## config.mk

```make
export PLATFORM = asap7
export DESIGN_NAME = uart_bit_serializer
export DESIGN_NICKNAME = d
export VERILOG_FILES = /design/src/rtl/uart_bit_serializer.sv
export SDC_FILE = /design/constraint.sdc
export NUM_CORES = 1
export LEC_CHECK = 0
export ABC_AREA = 1
export BUFFER_PORTS_ARGS = -buffer_cell BUFx4_ASAP7_75t_R
export CORE_MARGIN = 2
export CORE_UTILIZATION = 59
export CORNER = BC
export CTS_CLUSTER_DIAMETER = 40
export DETAILED_ROUTE_END_ITERATION = 8
export MAX_ROUTING_LAYER = M5
export PLACE_DENSITY = 0.89
export SLEW_MARGIN = 20
export SYNTH_ARGS = -nofsm -noshare
export SYNTH_HDL_FRONTEND = slang
export SYNTH_SLANG_ARGS = --single-unit
```

## constraint.sdc

```tcl
# times in ps, capacitances in fF
create_clock -name clk -period 280 [get_ports clk]
set_clock_uncertainty 15 [all_clocks]
set_input_delay 28 -clock clk [delete_from_list [all_inputs] [get_ports clk]]
set_output_delay 28 -clock clk [all_outputs]
set_load 2 [all_outputs]
```

## src/rtl/uart_bit_serializer.sv

```systemverilog
// UART transmit serializer: accepts a parallel word over valid/ready and
// drives start bit, data (LSB first), optional parity and one or two stop
// bits. Each bit lasts 16 or 8 clk cycles, selected per frame.
module uart_bit_serializer #(
  parameter int DATA_BITS = 8
) (
  input  logic                 clk,
  input  logic                 rst,
  input  logic [DATA_BITS-1:0] data_in,
  input  logic                 data_in_valid,
  output logic                 data_in_ready,
  output logic                 bitstream_out,
  output logic                 tx_busy,
  input  logic                 oversample_x16,
  input  logic                 parity_en,
  input  logic                 parity_odd,
  input  logic                 two_stop
);

  localparam int IDX_W = (DATA_BITS > 1) ? $clog2(DATA_BITS) : 1;
  localparam logic [IDX_W-1:0] LAST_IDX = IDX_W'(DATA_BITS - 1);

  typedef enum logic [2:0] {
    IDLE,
    START,
    DATA,
    PARITY,
    STOP
  } state_t;

  state_t               state_reg;
  logic [3:0]           sample_cnt_reg;
  logic [IDX_W-1:0]     bit_idx_reg;
  logic                 stop_cnt_reg;
  logic [DATA_BITS-1:0] shift_reg;
  logic                 parity_bit_reg;
  logic                 x16_reg;
  logic                 parity_en_reg;
  logic                 two_stop_reg;
  logic                 bitstream_reg;
  logic                 busy_reg;

  logic last_sample;
  logic final_stop;
  logic accept;

  // Bit boundary: the sample counter reaches N-1 for the latched rate.
  assign last_sample = x16_reg ? (sample_cnt_reg == 4'd15) : (sample_cnt_reg == 4'd7);

  // Last cycle of the last stop bit: a new word may be taken here so the
  // next start bit follows with no idle gap.
  assign final_stop = (state_reg == STOP) && last_sample && (stop_cnt_reg == two_stop_reg);

  assign data_in_ready = !rst && ((state_reg == IDLE) || final_stop);
  assign accept        = data_in_valid && data_in_ready;

  assign bitstream_out = bitstream_reg;
  assign tx_busy       = busy_reg;

  // Frame sequencer: line level and busy flag are registered so the pad
  // only changes on bit boundaries.
  always_ff @(posedge clk) begin
    if (rst) begin
      state_reg      <= IDLE;
      sample_cnt_reg <= 4'd0;
      bit_idx_reg    <= '0;
      stop_cnt_reg   <= 1'b0;
      shift_reg      <= '0;
      parity_bit_reg <= 1'b0;
      x16_reg        <= 1'b0;
      parity_en_reg  <= 1'b0;
      two_stop_reg   <= 1'b0;
      bitstream_reg  <= 1'b1;
      busy_reg       <= 1'b0;
    end else if (accept) begin
      // Latch word and settings; the start bit goes out on this same edge.
      state_reg      <= START;
      sample_cnt_reg <= 4'd0;
      bit_idx_reg    <= '0;
      stop_cnt_reg   <= 1'b0;
      shift_reg      <= data_in;
      parity_bit_reg <= (^data_in) ^ parity_odd;
      x16_reg        <= oversample_x16;
      parity_en_reg  <= parity_en;
      two_stop_reg   <= two_stop;
      bitstream_reg  <= 1'b0;
      busy_reg       <= 1'b1;
    end else if (state_reg == IDLE) begin
      bitstream_reg <= 1'b1;
      busy_reg      <= 1'b0;
    end else begin
      sample_cnt_reg <= last_sample ? 4'd0 : sample_cnt_reg + 4'd1;
      if (last_sample) begin
        case (state_reg)
          START: begin
            state_reg     <= DATA;
            bitstream_reg <= shift_reg[0];
          end
          DATA: begin
            if (bit_idx_reg == LAST_IDX) begin
              if (parity_en_reg) begin
                state_reg     <= PARITY;
                bitstream_reg <= parity_bit_reg;
              end else begin
                state_reg     <= STOP;
                bitstream_reg <= 1'b1;
              end
            end else begin
              // Shift right so the next data bit is always at position 0.
              bit_idx_reg   <= bit_idx_reg + IDX_W'(1);
              shift_reg     <= shift_reg >> 1;
              bitstream_reg <= shift_reg[1];
            end
          end
          PARITY: begin
            state_reg     <= STOP;
            bitstream_reg <= 1'b1;
          end
          STOP: begin
            if (stop_cnt_reg == two_stop_reg) begin
              state_reg     <= IDLE;
              bitstream_reg <= 1'b1;
              busy_reg      <= 1'b0;
            end else begin
              stop_cnt_reg  <= 1'b1;
              bitstream_reg <= 1'b1;
            end
          end
          default: begin
            state_reg     <= IDLE;
            bitstream_reg <= 1'b1;
            busy_reg      <= 1'b0;
          end
        endcase
      end
    end
  end

endmodule

```

==> Yosys cells after proc, flatten, opt, wreduce, memory -nomap -nowiden <==
Index checks and enable logic that the tools add are counted.
W data, S select, Z words.
{ "word_totals": {"out_inout_bits": 3, "wordCells": 78, "register_bits": 25, "in_bits": 15} }
{ "classes": {"eq_ne": 16, "bitwise_logic": 4, "n_reduce_logical": 19, "n_mux": 25, "addsub": 2} }
{ "ops": {"columns": ["cell", "n"], "rows": [
  ["$mux W8", 5],
  ["$reduce_and A4 Y1", 5],
  ["$mux W1", 13],
  ["$pmux W3 S4", 1],
  ["$mux W3", 3],
  ["$reduce_xor A8 Y1", 1],
  ["$eq A3 B2 Y1 const B", 2],
  ["$eq A3 B3 Y1 const B", 2],
  ["$ne A2 B2 Y1 const B", 3],
  ["$add A4 B1 Y4 const B", 1],
  ["$eq A4 B3 Y1 const B", 1],
  ["$eq A4 B4 Y1 const B", 1],
  ["$logic_and A1 B1 Y1", 4],
  ["$mux W4", 1],
  ["$ne A4 B2 Y1 const B", 1],
  ["$pmux W1 S2", 2],
  ["$reduce_bool A2 Y1", 2],
  ["$add A3 B1 Y3 const B", 1],
  ["$eq A3 B1 Y1 const B", 1],
  ["$logic_not A3 Y1", 1],
  ["$ne A3 B1 Y1 const B", 1],
  ["$ne A3 B2 Y1 const B", 1],
  ["$ne A3 B3 Y1 const B", 1],
  ["$not A1 Y1", 3],
  ["9 further kinds", 9]
]} }

==> Longest topological paths before layout <==
Gate-level depths: netlist of the first run.
{ "logic_depth": {"ltp_word": 9, "depth_mapped": 10, "ltp_nobuf": 10} }

==> Worst setup path after synthesis of the first run <==
Ideal clock, no wire load.
{ "synth_timing": {"path_type": "flip-flop to flip-flop", "start": "reg state_reg[1]", "end": "reg shift_reg[7]", "t_arrival_ps": 187.7, "period_less_slack_ps": 216.6, "slack_ps": 63.4, "n_path_buf": 0, "stages_incl_launch_ff": 11, "t_required_ps": 251.1, "setup_time_ps": 13.9, "cell_sequence": "DFFHQNx1 INVx1 NAND2x2 NOR2x2 NAND2x2 INVx4 NAND2x2 INVx2 NOR2x2 NAND2x1 AOI21x1"} }
{ "synth_via": {"elab_chain_cells": 8, "elab_cells_between_ends": 14, "cone_classes": "eq/ne (4); mux (1); reduce/logical (9)"} }
{ "synth_rtl": {"columns": ["element", "line_no", "text"], "rows": [
  ["start, declared", "31", "state_t state_reg;"],
  ["start signal, assigned", "64", "state_reg <= IDLE;"],
  ["start signal, assigned", "77", "state_reg <= START;"],
  ["start signal, assigned", "96", "state_reg <= DATA;"],
  ["$eq A3 B3 Y1", "52", "assign final_stop = (state_reg == STOP) && last_sample && (stop_cnt_reg == two_stop_reg);"],
  ["$logic_and A1 B1 Y1 (2 in series)", "52", null],
  ["$logic_or A1 B1 Y1", "54", "assign data_in_ready = !rst && ((state_reg == IDLE) || final_stop);"],
  ["$logic_and A1 B1 Y1", "54", null],
  ["$logic_and A1 B1 Y1", "55", "assign accept = data_in_valid && data_in_ready;"],
  ["$ne A2 B2 Y1 (no source line) or $reduce_bool A2 Y1 (tied branches)", null, null],
  ["$reduce_and A4 Y1 (no source line)", null, null],
  ["end signal, assigned", "81", "shift_reg <= data_in;"],
  ["end signal, assigned", "111", "shift_reg <= shift_reg >> 1;"],
  ["end, declared", "35", "logic [DATA_BITS-1:0] shift_reg;"]
]} }
Parallel ways exist; a longest one is shown, timed or not.
A chain may end at the register's enable or synchronous reset.

==> Worst setup path after layout of the first run <==
{ "layout_timing": {"start": "reg state_reg[0]", "end": "reg sample_cnt_reg[2]"} }
{ "layout_via": {"elab_chain_cells": 7, "elab_cells_between_ends": 8, "cone_classes": "eq/ne (1); reduce/logical (7)"} }
{ "layout_rtl": {"columns": ["element", "line_no", "text"], "rows": [
  ["$eq A3 B3 Y1", "52", null],
  ["$logic_and A1 B1 Y1 (2 in series)", "52", null],
  ["$logic_or A1 B1 Y1", "54", null],
  ["$logic_and A1 B1 Y1", "54", null],
  ["$logic_and A1 B1 Y1", "55", null],
  ["$reduce_or A2 Y1 (no source line)", null, null],
  ["end signal, assigned", "92", "sample_cnt_reg <= last_sample ? 4'd0 : sample_cnt_reg + 4'd1;"],
  ["end, declared", "32", "logic [3:0] sample_cnt_reg;"]
]} }
Parallel ways exist; a longest one is shown, timed or not.

==> metrics.md, run 1 <==
| Metric | Value |
|---|---|
| Status | `complete, no violations` |
| Initial DRC Count | `12` |
| Placed Cells | `258` |
| Register share of total power | `51.1%` |
| GP Congestion | `0.519` |
| Reg2Reg Launch Point | `state_reg[0]` |
| Class of the most critical setup path | `flip-flop to flip-flop` |
| Clock network power share | `22.6%` |
| Clock slew at reported path FFs | `36 ps` |
| Die W | `10.5 um` |
| Core box area | `39.9 um2` |
| F_max | `4070 MHz` |
| Vias in the first global route | `1,473` |
| Static leakage | `0.0172 uW` |
| Final Hold Slack | `1.08 ps` |
| Final Hold Vio Count | `0` |
| Finished Core Util | `70.3%` |
| Skew-Pair Late Insertion Delay | `39 ps` |
| Fraction of layout cells with a size suffix above 1 | `29.4%` |
| Filler-free cell count of the finished design | `267` |
| Hold_sp | `oversample_x16` |
| Main flop type after synthesis | `DFFHQNx1` |
| GRT overflow | `0` |
| CTS Buf Count | `3` |
| Vias per std cell | `5.86` |
| Final #Nets | `237` |
| Hpwl dp | `321 um` |
| Synth top area cells | `DFFHQNx1 (29%), NAND2x1 (13%), AOI21x1 (8.0%)` |
| Mapped Area | `24.8 um2` |
| Final Setup Violations | `0` |
| Worst Setup Start Kind | `flip-flop` |
| I/O pin total | `18` |
| Largest register FFs | `8` |
| Netlist cell types | `27` |
| Antenna Violating Nets Remaining | `0` |
| # Post-CTS Setup Buffers | `0` |
| Antenna cells | `0` |
| Post-Syn Instances | `199` |
| Logic gate share of total power | `26.3%` |
| Sw power | `94.0 uW` |
| Layout area overhead | `13.3%` |
| CP Capture Type | `flip-flop` |
| Crit path max fanout | `10` |
| Worst Setup Slack post-DPL | `36.8 ps` |
| Switching fraction of total power | `32.2%` |
| Slew Viols, Final | `0` |
| Global-route wire length before repair | `669 um` |
| Hold path depth | `4` |
| R2r endpoint | `sample_cnt_reg[2]` |
| Root Driver | `BUFx2` |
| Min cycle time layout | `245 ps` |
| M4 WL | `23 um` |
| Rows | `23` |
| DRC viols | `0` |
| Post-synthesis register bit count | `25` |
| Final Cycle Share | `87.7%` |
| Ys async rst share | `0%` |
| Max VDD drop | `3700 uV` |
| Starting Density | `62.1%` |
| Clk sinks | `25` |
| Post-cts resize count | `0` |
| Synth top area share | `29.4%` |
| Reg2reg path depth | `6` |
| Filler cells | `202` |
| PD cells | `10,400 nW/um2` |
| Internal power | `198 uW` |
| Count of warnings emitted by yosys | `1` |
| Die area | `110 um2` |
| Average routed wire per standard cell | `1.48 um` |
| Reg-to-reg slack, setup | `35 ps` |
| Setup WS post-layout | `34.6 ps` |
| Syn Area/Cell | `0.124 um2` |
| # hold bufs at CTS | `5` |
| H-tree depth | `1` |
| Top cells by count, synth | `NAND2x1 (38), INVx1 (28), DFFHQNx1 (25)` |
| Leading area contributor after synthesis | `DFFHQNx1` |
| Hold path endpoint | `x16_reg` |
| CP required | `295 ps` |
| Die H | `10.5 um` |
| Seq/Total Area, Yosys | `29.4%` |
| CTS tree | `done` |
| Crit path launch | `state_reg[0]` |
| Pin count of the biggest net entering global routing | `17` |
| Setup_tns | `0 ps` |
| Total Routing Usage GR | `5.96%` |
| RSZ-0062 raised after global routing | `false` |
| Hold Path Class | `input port to flip-flop` |
| WL M3 | `190 um` |
| Max Cap Viol | `0` |
| TritonRoute pass-1 iters | `3` |
| Most numerous cell in the Yosys netlist | `NAND2x1` |
| Routed vias | `1,564` |
| Port buffer count | `17` |
| M2 wire length | `167 um` |
| WP data arrival | `260 ps` |
| Routed wire length | `396 um` |
| Slew at the pin with the worst max-slew slack | `65.0 ps` |
| Relative slew slack | `79.7%` |
| Max clock buf depth | `2` |
| Net Count, Synth | `214` |
-- worst max-delay path by stage --
stage | end | depth (start not counted) | slack [ps]
floorplan | shift_reg[7] | 10 | 63
global placement | sample_cnt_reg[2] | 6 | 39
detailed placement | sample_cnt_reg[2] | 6 | 37
CTS | data_in_ready | 5 | 34
global route | sample_cnt_reg[2] | 6 | 24
finish | sample_cnt_reg[2] | 6 | 35
-- placed cells by master (no fill, tap or decap), types with 2 or more instances in the layout --
cell | synthesis | final
NOR2x1 | 16 | 16
XNOR2x2 | 4 | 4
DFFHQNx1 | 25 | 25
INVx4 | 3 | 3
AOI21x1 | 17 | 17
NOR2x2 | 5 | 5
NAND3x1 | 9 | 9
NOR3x1 | 2 | 2
OR2x2 | 2 | 2
NAND2x1 | 38 | 38
BUFx2 | 1 | 8
AND3x2 | 3 | 3
BUFx4 | 0 | 17
OAI21x1 | 7 | 7
AO21x1 | 7 | 7
AND3x1 | 4 | 4
AOI211x1 | 2 | 2
INVx2 | 2 | 2
XOR2x2 | 8 | 8
INVx1 | 28 | 28
NAND2x2 | 4 | 4
OA21x2 | 5 | 5
-- metal layers --
layer / global-route usage, % / vias to the layer above / share of wire [%]
M7: - / - / 0
M6: - / 0 / 0
M2: 10.3 / 831 / 42
M1: - / 662 / -
M4: 1.31 / 12 / 5.8
M3: 8.95 / 59 / 48
M5: 1.57 / 0 / 3.8
-- power by group through the flow --
| stage | clock network, uW | registers (uW) | logic (uW) |
|---|---|---|---|
| after floorplan | 0 | 153 | 62.9 |
| after global placement | 0 | 154 | 74.7 |
| after detailed placement | 0 | 154 | 75.5 |
| after CTS | 66.8 | 149 | 77.2 |
| after global routing | 70.6 | 150 | 80.0 |
| final | 65.8 | 149 | 76.9 |
-- stage by stage --
stage	power [uW]	cell area, um2
after floorplan	216	24.8
after global placement	229	27.4
after detailed placement	230	27.4
after CTS	293	28.1
after global routing	300	28.1
final	292	28.1
-- worst max-delay path, cell delays in order (launching register included) --
cell	delay, ps
DFFHQNx1	64
NAND2x2	26
NOR2x2	16
AOI21x1	23
NOR3x2	32
NOR2x2	28
AND3x2	27
-- cell type report --
| type | count | area [um2] | share of cell area, % |
|---|---|---|---|
| Multi-Input combinational cell | 136 | 15.3 | 54.5 |
| Clock inverter | 1 | 0.117 | 0.416 |
| Tap cell | 46 | 1.34 | 4.78 |
| Sequential cell | 25 | 7.29 | 26.0 |
| Timing Repair Buffer | 23 | 2.19 | 7.79 |
| Clock buffer | 3 | 0.219 | 0.779 |
| Inverter | 33 | 1.60 | 5.71 |
-- cells by family (layout without fill, tap and decap cells) --
group,Yosys count,count (layout),synth area share (%)
flip-flops,25,25,29.4
buffers and inverters,38,60,8.77
AO/OA/AOI/OAI,38,38,17.2
XOR/XNOR,12,12,7.77
AND/OR/NAND/NOR,86,86,36.8
(Power assumes the default switching activity.)
==> inputs of run 2 (changes only) <==
--- a/config.mk
+++ b/config.mk
@@ -5,10 +5,10 @@
 export SDC_FILE = /design/constraint.sdc
 export NUM_CORES = 1
 export LEC_CHECK = 0
-export ABC_AREA = 1
+export ABC_AREA = 0
 export BUFFER_PORTS_ARGS = -buffer_cell BUFx4_ASAP7_75t_R
 export CORE_MARGIN = 2
-export CORE_UTILIZATION = 59
+export CORE_UTILIZATION = 58
 export CORNER = BC
 export CTS_CLUSTER_DIAMETER = 40
 export DETAILED_ROUTE_END_ITERATION = 8
==> run 2 against run 1 <==
Effect of this change:
- count of clock-buffer cells in the layout is 1 higher
- first-iteration DRC count rose by 130%
- via count fell by 8.6%
- worst hold slack gained 6.0 ps
- wire length down 7.8%
- largest cell class unchanged
- highest routed layer unchanged
- utilization rose by 0.83 points
- area after synthesis fell by 19%
- clock power fell by 8.2%
- design area fell by 16%
- sequential cell count is the same
- total power is 4.2% lower
==> metrics.md, run 2 <==
| Metric | Value |
|---|---|
| Status | `complete, no violations` |
| Routed vias | `1,429` |
| WP data arrival | `210 ps` |
| Final #Nets | `190` |
| Netlist cell types | `26` |
| DRC viols | `0` |
| Final Setup Violations | `0` |
| Max Cap Viol | `0` |
| Hold_sp | `data_in[2]` |
| H-tree depth | `1` |
| Synth top area cells | `DFFHQNx1 (36%), XNOR2x2 (8.0%), OAI21x1 (5.8%)` |
| Count of warnings emitted by yosys | `1` |
| Synth top area share | `36.3%` |
| Routed wire length | `365 um` |
| Switching fraction of total power | `26.9%` |
| Slowest cell on crit path | `DFFHQNx1` |
| Post-DP Area | `22.4 um2` |
| Register share of total power | `54.2%` |
| Top Metal Used | `M5` |
| Final Hold Vio Count | `0` |
| Initial DRC Count | `28` |
| Buf+Inv Stages, Crit Path | `1` |
| Post-Syn Instances | `148` |
| GRT overflow | `0` |
| I/O pin total | `18` |
| CP Capture Type | `primary output` |
| Vias in the first global route | `1,396` |
| Setup_tns | `0 ps` |
| Starting Density | `60.8%` |
| Slew at the pin with the worst max-slew slack | `63.2 ps` |
| Slew Viols, Final | `0` |
| Pin count of the biggest net entering global routing | `16` |
| Leading area contributor after synthesis | `DFFHQNx1` |
| Hpwl dp | `282 um` |
| Rows | `21` |
| Ys async rst share | `0%` |
| Crit-path cells | `NAND2x1 -> OAI22x1 -> AND2x2 -> BUFx4` |
| Global-route wire length before repair | `604 um` |
| Die area | `97.7 um2` |
| Skew-Pair Late Insertion Delay | `37 ps` |
| Reg2Reg Launch Point | `state_reg[0]` |
| Multi-input logic area | `11.6 um2` |
| Clk sinks | `25` |
| Die W | `9.89 um` |
| Top cells by count, synth | `DFFHQNx1 (25), INVx1 (13), AND3x1 (12)` |
| CTS Buf Count | `3` |
| Average routed wire per standard cell | `1.69 um` |
| Hold Path Class | `input port to flip-flop` |
| Crit path launch | `state_reg[0]` |
| Total Routing Usage GR | `6.03%` |
| Relative slew slack | `80.3%` |
| Most frequent cells in the layout | `DFFHQNx1 (25), BUFx4 (17), BUFx2 (15)` |
| TritonRoute pass-1 iters | `4` |
| Worst Setup Start Kind | `flip-flop` |
| WL M3 | `196 um` |
| Most common cell after layout, fill and taps aside | `DFFHQNx1` |
| Most numerous cell in the Yosys netlist | `DFFHQNx1` |
| Internal power | `204 uW` |
| M2 wire length | `121 um` |
| Clock network power share | `21.6%` |
| Setup WS post-layout | `26.6 ps` |
| Port buffer count | `17` |
| Syn Area/Cell | `0.136 um2` |
| PD cells | `11,900 nW/um2` |
| Mapped Area | `20.1 um2` |
| CP delay by family, top | `flip-flops` |
| Max clock buf depth | `2` |
| Fraction of layout cells with a size suffix above 1 | `41.4%` |
| Min cycle time layout | `253 ps` |
| Net Count, Synth | `163` |
| Sw power | `75.3 uW` |
| Worst Setup Slack post-DPL | `49.6 ps` |
| Post-synthesis register bit count | `25` |
| Die H | `9.89 um` |
| GP Congestion | `0.568` |
| Static leakage | `0.0147 uW` |
| RSZ-0062 raised after global routing | `false` |
| Root Driver | `BUFx2` |
| Core box area | `33.1 um2` |
| Logic gate share of total power | `24.2%` |
| Class of the most critical setup path | `flip-flop to primary output` |
| Antenna cells | `0` |
| M4 WL | `37 um` |
| F_max | `3950 MHz` |
| Crit path max fanout | `10` |
| Filler cells | `150` |
| CTS tree | `done` |
| Vias per std cell | `6.62` |
| Register area | `7.29 um2` |
| Final Cycle Share | `90.5%` |
| # Post-CTS Setup Buffers | `0` |
| Antenna Violating Nets Remaining | `0` |
| Clock slew at reported path FFs | `32 ps` |
| Largest register FFs | `8` |
| Worst path max stage delay | `65 ps` |
| Seq/Total Area, Yosys | `36.3%` |
| CP required | `237 ps` |
| Max VDD drop | `7420 uV` |
| Main flop type after synthesis | `DFFHQNx1` |
| Layout area overhead | `17.1%` |
| Fin area | `23.5 um2` |
==> run 2: cell types whose count changed after synthesis, sizes merged, moves of 7 or more <==
| cell | change |
|---|---|
| NAND3 | -8 |
| NOR2 | -18 |
| AOI21 | -17 |
| AO32 | +7 |
| INV | -20 |
| NAND2 | -35 |
==> run 2: worst paths after layout <==
check / endpoint / slack, ps / depth (start not counted)
max reg2reg: state_reg[0] / 48 / 5
min reg2reg: parity_bit_reg / 31 / 2
min: shift_reg[2] / 7 / 3
max: data_in_ready / 27 / 4
==> run 2: repair_timing <==
action	CTS	global route
hold endpoints to repair	10	5
resized for setup	0	0
endpoints found under the setup margin	0	0
hold buffers	10	1
==> run 2: metal layers <==
layer	vias to the layer above	GRT usage (%)
M1	572	-
M2	784	8.06
M3	62	10.5
M4	11	2.13
M5	0	1.63
M6	0	-
M7	-	-
==> run 2: tightest hold or removal path: stages <==
cell	delay (ps)
BUFx2	10
BUFx4	18
AO32x1	17
==> run 2: cells by family after synthesis <==
| logic type | share of synthesized area [%] |
|---|---|
| and+or+nand+nor | 24.7 |
| DFF | 36.3 |
| AOI/OAI and AO/OA | 22.8 |
| xor gates and xnor gates | 10.4 |
| buffers and inverters | 5.88 |
==> run 2: power by group through the flow <==
stage	combinational (uW)	sequential, uW	clock, uW
4_1_cts	67.2	152	59.7
6_report	67.6	152	60.4
3_3_place_gp	63.2	157	0
5_1_grt	70.1	152	63.6
2_1_floorplan	53.3	155	0
3_5_place_dp	63.9	157	0
==> run 2: area by class of cell <==
class                   instances  area share (%)
repair buffers                 28            10.8
clock buffers                   4            1.24
multi-input cells             104            49.4
flip-flops and latches         25            31.0
inverters                      13            2.42
well taps                      42            5.20
==> run 2: through the flow <==
step           utilization, %  std cells  total power [uW]  hold WS, ps
2_1_floorplan               -        148               208         9.33
3_3_place_gp             67.9        201               220         27.6
3_5_place_dp             67.9        201               221         28.1
4_1_cts                  70.9        215               278        0.304
5_1_grt                  71.2        216               286         5.96
6_report                 71.2        216               280         7.08
==> inputs of run 3 (changes only) <==
--- a/config.mk
+++ b/config.mk
@@ -8,12 +8,12 @@
 export ABC_AREA = 0
 export BUFFER_PORTS_ARGS = -buffer_cell BUFx4_ASAP7_75t_R
 export CORE_MARGIN = 2
-export CORE_UTILIZATION = 58
+export CORE_UTILIZATION = 50
 export CORNER = BC
 export CTS_CLUSTER_DIAMETER = 40
 export DETAILED_ROUTE_END_ITERATION = 8
 export MAX_ROUTING_LAYER = M5
-export PLACE_DENSITY = 0.89
+export PLACE_DENSITY = 0.8
 export SLEW_MARGIN = 20
 export SYNTH_ARGS = -nofsm -noshare
 export SYNTH_HDL_FRONTEND = slang
==> run 3 against run 2 <==
Effect of this change:
- register-to-register slack worse by 6 ps
- critical path depth unchanged
- first-iteration DRC count rose by 21%
- worst setup slack improved by 0.65 ps
- global-route usage is 0.81 points lower
- clock power grew 35%
- sequential share of layout area fell by 0.77 points
- critical endpoint unchanged
- count of clock-buffer cells in the layout is the same
- wire length down 3.8%
- design area up 2.5%
- utilization is 6.3 points lower
==> metrics.md, run 3 (synthesis results as in run 2) <==
| Metric | Value |
|---|---|
| Logic gate share of total power | `22.9%` |
| Filler cells | `201` |
| Internal power | `226 uW` |
| DRC viols | `0` |
| Final Hold Vio Count | `0` |
| Total Routing Usage GR | `5.22%` |
| WL M3 | `157 um` |
| Final #Nets | `195` |
| Die area | `107 um2` |
| Hold path endpoint | `parity_bit_reg` |
| Skew-Pair Late Insertion Delay | `38 ps` |
| Multi-input logic area | `11.6 um2` |
| Switching fraction of total power | `25.4%` |
| RSZ-0062 raised after global routing | `false` |
| GP Congestion | `0.549` |
| GRT overflow | `0` |
| I/O pin total | `18` |
| Slowest cell on crit path | `DFFHQNx1` |
| Hold_sp | `rst` |
| Fraction of layout cells with a size suffix above 1 | `43.0%` |
| Final Hold Slack | `4.47 ps` |
| Die H | `10.3 um` |
| M2 wire length | `143 um` |
| R2r endpoint | `shift_reg[2]` |
| Slew Viols, Final | `0` |
| Antenna cells | `0` |
| TritonRoute pass-1 iters | `2` |
| CTS Buf Count | `3` |
| Reg-to-reg slack, setup | `43 ps` |
| Clk sinks | `25` |
| Register area | `7.29 um2` |
| Starting Density | `54.0%` |
| F_max | `3960 MHz` |
| Class of the most critical setup path | `flip-flop to primary output` |
| Routed vias | `1,438` |
| Worst path max stage delay | `63 ps` |
| Max clock buf depth | `2` |
| M4 WL | `34 um` |
| Antenna Violating Nets Remaining | `0` |
| Rows | `22` |
| Static leakage | `0.0152 uW` |
| Reg2reg path depth | `6` |
| Final Cycle Share | `90.2%` |
| Min cycle time layout | `253 ps` |
| Buf+Inv Stages, Crit Path | `2` |
| WP data arrival | `210 ps` |
| Pin count of the biggest net entering global routing | `16` |
| Register share of total power | `50.1%` |
| Hold Path Class | `input port to flip-flop` |
| Initial DRC Count | `34` |
| Reg2Reg Launch Point | `state_reg[2]` |
| Max VDD drop | `3700 uV` |
| Max Cap Viol | `0` |
| Most frequent cells in the layout | `DFFHQNx1 (25), BUFx2 (18), BUFx4 (17)` |
| Vias per std cell | `6.45` |
| Core box area | `37.2 um2` |
| H-tree depth | `1` |
| Routed wire length | `351 um` |
| Most common cell after layout, fill and taps aside | `DFFHQNx1` |
| Global-route wire length before repair | `578 um` |
| Root Driver | `BUFx2` |
| Layout area overhead | `20.1%` |
| Crit path launch | `state_reg[2]` |
| Clock slew at reported path FFs | `33 ps` |
| Die W | `10.3 um` |
| Hold path depth | `4` |
| Crit path max fanout | `9` |
| Vias in the first global route | `1,331` |
| Final Setup Violations | `0` |
| # Post-CTS Setup Buffers | `0` |
| CP required | `237 ps` |
| Hpwl dp | `270 um` |
| Average routed wire per standard cell | `1.57 um` |
| Largest register FFs | `8` |
| Setup_tns | `0 ps` |
| Port buffer count | `17` |
| Clock network power share | `26.9%` |
| CP Capture Type | `primary output` |
| Worst Setup Start Kind | `flip-flop` |
| Relative slew slack | `80.7%` |
| Slew at the pin with the worst max-slew slack | `61.8 ps` |
| Crit-path cells | `INVx1 -> OAI22x1 -> AND2x2 -> BUFx4` |
| Status | `complete, no violations` |
| PD cells | `12,500 nW/um2` |
| Post-cts resize count | `0` |
| Sw power | `76.8 uW` |
| CP delay by family, top | `flip-flops` |
| CTS tree | `done` |
==> run 3: cell count changes in the layout (fill, tap and decap cells not counted), sizes merged <==
cell	delta
BUF	+5
==> run 3: tightest hold or removal path, delay by kind of cell <==
kind                   cells  cell delay (ps)
buffers and inverters      2               27
and+or+nand+nor            1               12
AOI/OAI and AO/OA          1                5
==> run 3: worst max path at each step <==
stage | to | slack (ps) | cells past startpoint
detailed placement | state_reg[0] | 50 | 5
finish | data_in_ready | 27 | 4
global route | data_in_ready | 20 | 4
floorplan | state_reg[0] | 71 | 5
CTS | data_in_ready | 28 | 4
global placement | state_reg[0] | 55 | 5
==> run 3: metal layers <==
layer,GRT usage [%],part of all wire [%]
M2,9.05,41
M4,1.56,9.7
M5,1.60,4.6
M6,-,0
M3,7.35,45
M7,-,0
==> run 3: area by class of cell <==
cell class / count / share of cell area (%)
Inverter: 13 / 2.36
Timing Repair Buffer: 33 / 12.1
Clock buffer: 4 / 1.87
Tap cell: 44 / 5.32
Sequential cell: 25 / 30.2
Multi-Input combinational cell: 104 / 48.2
==> run 3: power by group through the flow <==
stage	registers [uW]	clock network (uW)	logic, uW
6_report	152	81.5	69.5
5_1_grt	152	85.1	72.6
4_1_cts	152	81.8	69.4
3_5_place_dp	157	0	64.4
3_3_place_gp	157	0	63.9
2_1_floorplan	155	0	53.3
==> run 3: metrics by stage <==
stage | power [uW] | cell area [um2] | worst slack (ps) | cells | util, %
after detailed placement | 221 | 22.6 | 50.3 | 204 | 60.7
after global placement | 221 | 22.6 | 55.1 | 204 | 60.7
after CTS | 303 | 24.1 | 27.6 | 222 | 64.7
after global routing | 310 | 24.1 | 20.4 | 223 | 64.9
after floorplan | 208 | 20.1 | 71.0 | 148 | -
final | 303 | 24.1 | 27.3 | 223 | 64.9
==> run 3: repair_timing <==
action / CTS / global route
setup endpoints to repair: 0 / 0
hold endpoints to repair: 10 / 3
hold buffers: 14 / 1
